**config.mk**
```make
export PLATFORM = asap7
export DESIGN_NAME = gnr_node_lut
export DESIGN_NICKNAME = d
export VERILOG_FILES = /design/src/rtl/gnr_node_lut.sv
export SDC_FILE = /design/constraint.sdc
export NUM_CORES = 1
export LEC_CHECK = 0
export BUFFER_PORTS_ARGS = -buffer_cell BUFx2_ASAP7_75t_R
export CAP_MARGIN = 10
export CORE_MARGIN = 1.2
export CORE_UTILIZATION = 44
export CORNER = BC
export DETAILED_ROUTE_END_ITERATION = 12
export GPL_TIMING_DRIVEN = 1
export PLACE_DENSITY = 0.78
export SETUP_SLACK_MARGIN = 2.0
export SLEW_MARGIN = 20
export SYNTH_ARGS = -nofsm -noshare
export SYNTH_HDL_FRONTEND = slang
export SYNTH_SLANG_ARGS = --single-unit
```
**constraint.sdc**
```tcl
# times in ps, capacitances in fF
create_clock -name clk -period 490 [get_ports clk]
set_clock_uncertainty 10 [all_clocks]
set_input_delay 73.5 -clock clk [delete_from_list [all_inputs] [get_ports clk]]
set_output_delay 73.5 -clock clk [all_outputs]
set_load 1 [all_outputs]
```
**src/rtl/gnr_node_lut.sv**
```systemverilog
// rtl/gnr_node_lut.sv - Boolean-network node: programmable truth table with two update tracks
// Track 0 updates through a strobe divider, track 1 on every strobe; both count changes and detect steady state.
module gnr_node_lut #(
    parameter int N_IN      = 4,
    parameter int PERIOD_S0 = 2,
    parameter int CNT_W     = 8,
    parameter int STABLE_N  = 4
) (
    input  logic                 clk,
    input  logic                 rst,
    input  logic                 reset_nos,
    input  logic                 init_state,
    input  logic                 start_s0,
    input  logic                 start_s1,
    input  logic [N_IN-1:0]      in_s0,
    input  logic [N_IN-1:0]      in_s1,
    input  logic                 lut_we,
    input  logic [2**N_IN-1:0]   lut_data,
    output logic                 s0,
    output logic                 s1,
    output logic                 node_s0,
    output logic                 node_s1,
    output logic [CNT_W-1:0]     chg_s0,
    output logic [CNT_W-1:0]     chg_s1,
    output logic                 stable_s0,
    output logic                 stable_s1
);

    localparam int LUT_D = 2**N_IN;
    localparam int DIV_W = (PERIOD_S0 > 1) ? $clog2(PERIOD_S0) : 1;
    localparam int RUN_W = $clog2(STABLE_N + 1);
    localparam logic [DIV_W-1:0] DIV_LAST = DIV_W'(PERIOD_S0 - 1);
    localparam logic [CNT_W-1:0] CHG_MAX  = '1;
    localparam logic [RUN_W-1:0] RUN_MAX  = RUN_W'(STABLE_N);

    logic [LUT_D-1:0]            lut_q, lut_d;
    logic [DIV_W-1:0]            div_q, div_d;
    logic [1:0]                  s_q, s_d;
    logic [1:0][CNT_W-1:0]       chg_q, chg_d;
    logic [1:0][RUN_W-1:0]       run_q, run_d;
    logic [1:0]                  stable_q, stable_d;
    logic [1:0]                  upd;
    logic [1:0]                  nxt;

    always_comb begin
        lut_d    = lut_we ? lut_data : lut_q;
        div_d    = div_q;
        s_d      = s_q;
        chg_d    = chg_q;
        run_d    = run_q;
        stable_d = stable_q;
        upd[0]   = start_s0 && (div_q == DIV_LAST);
        upd[1]   = start_s1;
        // Evaluation reads the registered table, so a same-cycle write is not yet visible.
        nxt[0]   = lut_q[in_s0];
        nxt[1]   = lut_q[in_s1];

        if (reset_nos) begin
            s_d      = {2{init_state}};
            div_d    = DIV_LAST;
            chg_d    = '0;
            run_d    = '0;
            stable_d = '0;
        end else begin
            if (start_s0) begin
                div_d = (div_q == DIV_LAST) ? '0 : div_q + 1'b1;
            end
            for (int t = 0; t < 2; t++) begin
                if (upd[t]) begin
                    s_d[t] = nxt[t];
                    if (nxt[t] != s_q[t]) begin
                        chg_d[t]    = (chg_q[t] == CHG_MAX) ? chg_q[t] : chg_q[t] + 1'b1;
                        run_d[t]    = '0;
                        stable_d[t] = 1'b0;
                    end else begin
                        run_d[t]    = (run_q[t] >= RUN_MAX) ? RUN_MAX : run_q[t] + 1'b1;
                        stable_d[t] = (run_q[t] >= RUN_MAX - 1'b1);
                    end
                end
            end
        end
    end

    always_ff @(posedge clk or negedge rst) begin
        if (!rst) begin
            lut_q    <= '0;
            div_q    <= DIV_LAST;
            s_q      <= '0;
            chg_q    <= '0;
            run_q    <= '0;
            stable_q <= '0;
        end else begin
            lut_q    <= lut_d;
            div_q    <= div_d;
            s_q      <= s_d;
            chg_q    <= chg_d;
            run_q    <= run_d;
            stable_q <= stable_d;
        end
    end

    assign s0        = s_q[0];
    assign s1        = s_q[1];
    assign node_s0   = s_q[0];
    assign node_s1   = s_q[1];
    assign chg_s0    = chg_q[0];
    assign chg_s1    = chg_q[1];
    assign stable_s0 = stable_q[0];
    assign stable_s1 = stable_q[1];

endmodule

```
==> results of run 1 <==
registers in the layout, summed over array words and instances (netlist names):
name    cells
chg_s1      8
s_q         2
run_q       6
lut_q      16
chg_s0      8
div_q       1
final timing paths:
check                                        end  slack [ps]  depth (start not counted)
hold reg to reg            chg_s0[7]$_DFFE_PN0P_          35                          1
hold / removal             lut_q[11]$_DFFE_PN0P_          31                          2
min in group asynchronous  chg_s1[3]$_DFFE_PN0P_          42                          1
max in group asynchronous      div_q$_DFFE_PN1P_         378                          1
setup reg to reg           chg_s1[6]$_DFFE_PN0P_         239                          7
setup / recovery           chg_s1[6]$_DFFE_PN0P_         239                          7
through the flow:
| stage | power, W | area (um^2) | setup WS [ps] |
|---|---|---|---|
| floorplan | 0.000171 | 40.5 | 220 |
| global placement | 0.000182 | 45.1 | 201 |
| detailed placement | 0.000183 | 45.1 | 199 |
| CTS | 0.000267 | 46.0 | 240 |
| global route | 0.000276 | 46.0 | 232 |
| finish | 0.000266 | 46.0 | 239 |
per-layer routing:
layer | share of wire [%] | global-route usage [%] | vias up
M7 | 0 | 0 | -
M4 | 11 | 2.92 | 29
M1 | - | - | 1147
M3 | 49 | 14.0 | 164
M5 | 3.0 | 1.76 | 0
M2 | 37 | 15.3 | 1583
M6 | 0 | 0 | 0
critical path: cells and delay by family (launching register included):
family | cells | cell delay [ps]
AO/OA/AOI/OAI | 4 | 85
flip-flops | 1 | 54
AND/OR/NAND/NOR | 3 | 98
power breakdown:
part,switching [W],total (W),internal [W]
registers,0.00000894,0.000102,0.0000934
logic,0.0000422,0.0000777,0.0000355
clock network,0.0000422,0.0000862,0.0000440
total,0.0000933,0.000266,0.000173
cell type report:
cell class	instances	area [um^2]
fillers	491	39.7
tie cells	41	1.79
flip-flops and latches	41	15.5
clock buffers	8	0.904
multi-input cells	205	20.4
repair buffers	52	3.79
inverters	36	1.60
well taps	68	1.98
layout by cell type, fill, tap and decap left out, types with 2 or more instances in the layout:
cell	instances
BUFx2	58
AO21x1	45
DFFASRHQNx1	41
TIEHIx1	41
INVx1	35
NOR2x1	28
AND2x2	28
AND3x1	15
OR3x1	13
NAND2x1	12
OR4x1	10
AO22x2	6
OA21x2	6
AND3x2	5
AND4x1	4
OA211x2	3
NOR3x1	3
AOI211x1	3
AOI21x1	3
OR2x2	3
AO32x1	3
AOI22x1	2
OAI21x1	2
AOI221x1	2
AO31x2	2
BUFx12	2
cell families after synthesis:
group                     share of synthesized area (%)
and+or+nand+nor                                    30.2
buffers and inverters                              7.15
DFF                                                40.1
xor gates and xnor gates                          0.414
other                                             0.113
AOI/OAI and AO/OA                                  22.0
==> summary.md, run 1 <==
| Metric | Value |
|---|---|
| Relative slew slack | 54.4% |
| Gr ovfl total | 0 |
| Min-delay src | lut_data[11] |
| 1st-iter DRT viols | 82 |
| Die Area | 139 um^2 |
| Die width | roughly 12 um |
| RR Startpoint | lut_q[1]$_DFFE_PN0P_ |
| Leakage power | 22.5 nW |
| Crit path max fanout | 17 |
| RSZ-0062 raised after global routing | no |
| Final hold vios | 0 |
| Top cells by count, synth | AO21x1, DFFASRHQNx1, INVx1 |
| Initial Utilization | 45.2% |
| Mean cell area of the mapped netlist | 0.131 um^2 |
| Power Density | 5790 nW/um^2 |
| Yosys warnings | 1 |
| Vias per inst | about 6.5 |
| Mapped Area | 38.8 um^2 |
| Actual slew at the worst max-slew pin | 146 ps |
| Crit path DAT | 278 ps |
| Drt total wl | between 700 and 800 um |
| Final core occ | 53.7% |
| Nets | 413 |
| Critical Path Sink Type | register |
| Residual DRC count | 0 |
| Final HPWL DP | 586 um |
| Yosys top cell by area | DFFASRHQNx1 |
| Via count | 2923 |
| CTS tree | done |
| Setup Buffers After CTS | 0 |
| Post-cts hold buffer count | 0 |
| CP required | 518 ps |
| Synthesized instance count | 295 |
| Setup violators final | 0 |
| Area share of the largest cell type after synthesis | between 40% and 50% |
| Routed len/inst | 1.69 um |
| Routed Antenna Nets | 0 |
| Peak VDD IR | 1420 uV |
| Wl on M2 | around 280 um |
| Gp weighted congestion | 0.573 |
| Count of final max-slew check failures | 0 |
| Clk slew on worst S/H paths | approximately 29 ps |
| Run status | finished clean |
| Critical-path cell list | AND2x2 > AO21x1 > AO22x2 > OA211x2 > OR4x2 > OR2x2 > OA211x2 |
| Post-synthesis sequential area ratio | 40.1% |
| Clock Latency Late Sink | between 40 and 50 ps |
| Worst Setup Start Kind | register |
| Asr flop ratio synth | 100% |
| Top-level I/O count | between 50 and 60 |
| DIE HEIGHT | 11.8 um |
| Buffers on Ports | between 50 and 60 |
| Peak Freq | 3.99 GHz |
| Critical Path Slowest Stage Cell | DFFASRHQNx1 |
| M4 WL | 81 um |
| Clk sinks | 41 |
| # Max-Cap Violations | 0 |
| Most numerous cell in the Yosys netlist | AO21x1 |
| Fin Hold WS | about 31 ps |
| Layout cell share with drive strength beyond 1 | between 30% and 40% |
| First drt pass iteration count | 4 |
| Most common cell on crit path | OA211x2 |
| Routed wl M3 | 373 um |
| First-pass GRT wire length | between 1000 and 1500 um |
| Number of global-route vias before repair | 2813 |
| Core Region | 85.8 um^2 |
| Non-filler cells, final | 451 |
| Diodes inserted | 0 |
| Post-CTS sizing | 0 |
| #FFs+latches synth | 41 |
| Critical path type | reg2reg |
| Period minus WS final | 251 ps |
| Crit path largest cell delay | between 50 and 60 ps |
| Area grow syn2layout | 18.7% |
| H-tree level count | 2 |
| GRT Total Usage | ~7.0% |
| Tightest Hold Check Type | in2reg |
| CTS Root Buffer Type | BUFx2 |
| Rows | 34 |
| Placed insts | 443 |
| Yosys cell types | 36 |
| Top cells by area, synth | DFFASRHQNx1, AO21x1, AND2x2 |
| Final Cycle Share | roughly half |
| Pin count of the biggest net entering global routing | 42 |
| Top FF cell, synth | DFFASRHQNx1 |
| Bufs on Longest Clock Path | 2 |
| Setup TNS | 0 ps |
| CP startpoint | lut_q[1]$_DFFE_PN0P_ |
| Num CTS Buffers | 5 |
Power figures use the tool's default switching activity.
==> run 2, diff against run 1 <==
--- a/config.mk
+++ b/config.mk
@@ -5,6 +5,7 @@
 export SDC_FILE = /design/constraint.sdc
 export NUM_CORES = 1
 export LEC_CHECK = 0
+export ABC_AREA = 1
 export BUFFER_PORTS_ARGS = -buffer_cell BUFx2_ASAP7_75t_R
 export CAP_MARGIN = 10
 export CORE_MARGIN = 1.2
@@ -12,7 +13,7 @@
 export CORNER = BC
 export DETAILED_ROUTE_END_ITERATION = 12
 export GPL_TIMING_DRIVEN = 1
-export PLACE_DENSITY = 0.78
+export PLACE_DENSITY = 0.79
 export SETUP_SLACK_MARGIN = 2.0
 export SLEW_MARGIN = 20
 export SYNTH_ARGS = -nofsm -noshare
==> constraint.sdc (replaced) <==
# times in ps, capacitances in fF
create_clock -name clk -period 210 [get_ports clk]
set_clock_uncertainty 10 [all_clocks]
set_input_delay 31.5 -clock clk [delete_from_list [all_inputs] [get_ports clk]]
set_output_delay 31.5 -clock clk [all_outputs]
set_load 1 [all_outputs]
==> summary.md, run 2 <==
| Metric | Value |
|---|---|
| Failing checks | setup timing |
| Final HPWL DP | 686 um (+17%) |
| Crit path max fanout | 8 (-9) |
| Nets | 569 (+38%) |
| Peak Freq | 4.61 GHz (+15%) |
| Bufs on Longest Clock Path | 2 (unchanged) |
| Pin count of the biggest net entering global routing | 33 (-21%) |
| Count of final max-slew check failures | 0 (unchanged) |
| Vias per inst | 5.88 (-9.2%) |
| Diodes inserted | 0 (unchanged) |
| Final setup margin | -7.11 ps (-246 ps) |
| Yosys warnings | 1 (unchanged) |
| H-tree level count | 2 (unchanged) |
| Post-synthesis sequential area ratio | 34.8% (-5.3 points) |
| First-pass GRT wire length | 1510 um (+18%) |
| Synthesized instance count | 370 (+25%) |
| Via count | 3594 (+23%) |
| Adder-cell share of the synthesized area | 0% (unchanged) |
| Die width | 12.5 um (+5.8%) |
| Worst Hold Depth | 3 (+1) |
| Crit path buf inv count | 4 (+4) |
| Most common library cell in the layout ignoring fill and taps | BUFx2 |
| Worst Setup Start Kind | register |
| Area grow syn2layout | 33.6% |
| Simple-gate share of the synthesized area | 31.3% (+1.1 points) |
| Layout cell share with drive strength beyond 1 | 32.8% (+2.0 points) |
| Drt total wl | 892 um (+17%) |
| Crit path largest cell delay | 50 ps (-4 ps) |
| Most numerous cell in the Yosys netlist | NAND2x1 |
| Actual slew at the worst max-slew pin | 108 ps (-37.7 ps) |
| Compound-Gate Fraction of Synth Area | 23.6% (+1.6 points) |
| Number of global-route vias before repair | 3480 (+24%) |
| Setup violators final | 16 (+16) |
| Run status | finished, violations left |
| Crit path DAT | 235 ps (-43 ps) |
| FF-to-FF path depth | 13 (+6) |
| First drt pass iteration count | 2 (-2) |
| Post-synthesis xor/xnor area fraction | 0.360% (-0.054 points) |
| Top-level I/O count | 53 (unchanged) |
| Initial Utilization | 45.9% (+0.74 points) |
| DIE HEIGHT | 12.5 um (+5.8%) |
| CTS Root Buffer Type | BUFx2 |
| #FFs+latches synth | 41 (unchanged) |
| Clk sinks | 41 (unchanged) |
| Area share of the largest cell type after synthesis | 34.8% (-5.3 points) |
| Critical Path Slowest Stage Cell | DFFASRHQNx1 |
| Top FF cell, synth | DFFASRHQNx1 |
| 1st-iter DRT viols | 62 (-24%) |
| Gp weighted congestion | 0.548 (-4.3%) |
| Yosys top cell by area | DFFASRHQNx1 |
| Mean cell area of the mapped netlist | 0.121 um^2 (-8.2%) |
| Delay-heaviest family, CP | simple AND/OR/NAND/NOR gates |
| GRT Total Usage | 7.33% (+0.38 points) |
| Top cells by area, synth | DFFASRHQNx1, NAND2x1, AOI21x1 |
| Routed Antenna Nets | 0 (unchanged) |
| Power Density | 13000 nW/um^2 (+130%) |
| Final hold vios | 0 (unchanged) |
| Period minus WS final | 217 ps (-33.6 ps) |
| Mapped Area | 44.6 um^2 (+15%) |
| Most common cell on crit path | NAND2x1 |
| Cell area after layout | 59.6 um^2 (+29%) |
| RSZ-0062 raised after global routing | yes |
| Leakage power | 30.6 nW (+36%) |
| Asr flop ratio synth | 100% (unchanged) |
| Die Area | 155 um^2 (+12%) |
| Critical Path Sink Type | register |
| Gr ovfl total | 0 (unchanged) |
| CTS tree | done |
| Final Cycle Share | 103% (+52 points) |
| Routed len/inst | 1.46 um (-14%) |
| Relative slew slack | 66.2% (+12 points) |
| Yosys cell types | 29 (-19%) |
| Top cells by count, synth | NAND2x1, INVx1, NOR2x1 |
| Critical path type | reg2reg |
| Fillers | 513 (+4.5%) |
| Clk slew on worst S/H paths | 33 ps (+4 ps) |
| Largest family of logic cells by synthesized area | simple AND/OR/NAND/NOR gates |
| Peak VDD IR | 4540 uV (+220%) |
| Critical-path cell list | INVx2 > NOR2x1 > INVx1 > AOI21x1 > AOI21x1 > NAND2x1 > NAND2x1 > NAND2x2 > INVx2 > OAI21x1 > BUFx6f > NAND2x1 > NAND2x1 |
| Placed Area | 55.1 um^2 (+22%) |
| Tightest Hold Check Type | in2reg |
| Buffers on Ports | 52 (unchanged) |
| Core Region | 97.1 um^2 (+13%) |
| Max FFs per register | 16 (unchanged) |
| Num CTS Buffers | 5 (unchanged) |
| Number of cells on the critical path | 13 (+6) |
| Rows | 36 (+5.9%) |
| CP required | 228 ps (-290 ps) |
| Clock Latency Late Sink | 42 ps (about the same) |
| Top reg by flops | lut_q |
| # Max-Cap Violations | 0 (unchanged) |
| Residual DRC count | 0 (unchanged) |
| Final core occ | 61.4% (+7.7 points) |
| Most frequent cells in the layout | BUFx2, NAND2x1, INVx1 |
==> run 2: cell count changes after synthesis, sizes merged, moves of 9 or more <==
cell,change
INV,+29
OR4,-9
AOI21,+34
AND3,-9
NOR2,+16
NAND2,+74
OR3,-12
OAI21,+25
AO21,-22
AND2,-23
==> run 2: repair_timing <==
item | in CTS | in global routing
hold endpoints to repair | 37 | 4
setup endpoints to repair | 18 | 19
resized for setup | 5 | 8
hold buffers | 27 | 4
pin swaps | 18 | 9
setup buffers | 5 | 2
==> run 2: worst paths after layout <==
check	slack, ps	startpoint	to
worst max register to register	-7	lut_q[6]$_DFFE_PN0P_	chg_s1[6]$_DFFE_PN0P_
min in group asynchronous	4	rst	div_q$_DFFE_PN1P_
max in group asynchronous	137	rst	chg_s1[7]$_DFFE_PN0P_
worst min register to register	32	run_q[4]$_DFFE_PN0P_	run_q[4]$_DFFE_PN0P_
worst max-delay path	-7	lut_q[6]$_DFFE_PN0P_	chg_s1[6]$_DFFE_PN0P_
worst min-delay path	1	reset_nos	run_q[0]$_DFFE_PN0P_
==> run 2: routing by layer <==
metal  vias up  global-route usage [%]  routed length, um
M7           -                       0                  0
M6           0                       0                  0
M5           0                    2.55                 53
M4          44                    1.56                 71
M3         164                    15.8                458
M2        1937                    15.7                308
M1        1449                       -                  -
==> run 2: kinds of logic after synthesis <==
family,count (synthesis)
other cells,1
xor+xnor,1
simple gates,154
compound gates,95
buf+inv,78
flops,41
==> run 2: tightest hold or removal path: cells and delay by family <==
family,cells,cell delay (ps)
buf+inv,1,12
compound gates,2,25
==> run 2: per-stage QoR <==
step                std cells  hold WS, ps  setup WS [ps]  setup TNS (ps)  total power [W]
detailed placement        565         31.6          -10.5            -160         0.000573
global route              611        0.556          -15.3            -185         0.000807
global placement          565         30.9          -8.09            -113         0.000569
floorplan                 410        -4.29          -9.51            -100         0.000486
CTS                       605        0.178          -5.41           -40.2         0.000769
finish                    611         1.43          -7.11           -65.1         0.000777
==> run 2: area by class of cell <==
class	instances	area [um^2]	share of cell area (%)
clock buffer	6	0.598	1.00
clock inverter	2	0.394	0.661
inverter	65	3.08	5.16
multi-input combinational	250	25.2	42.3
sequential	41	15.5	26.1
tap	72	2.10	3.52
tie	41	1.79	3.01
timing repair buffer	134	10.9	18.3
==> run 2: where the power goes <==
group	internal, W	total [W]	switching [W]	leakage, nW
Clock	0.0000726	0.000181	0.000109	0.589
Combinational	0.000142	0.000323	0.000181	25.6
Sequential	0.000240	0.000273	0.0000332	4.47
Total	0.000454	0.000777	0.000323	30.6
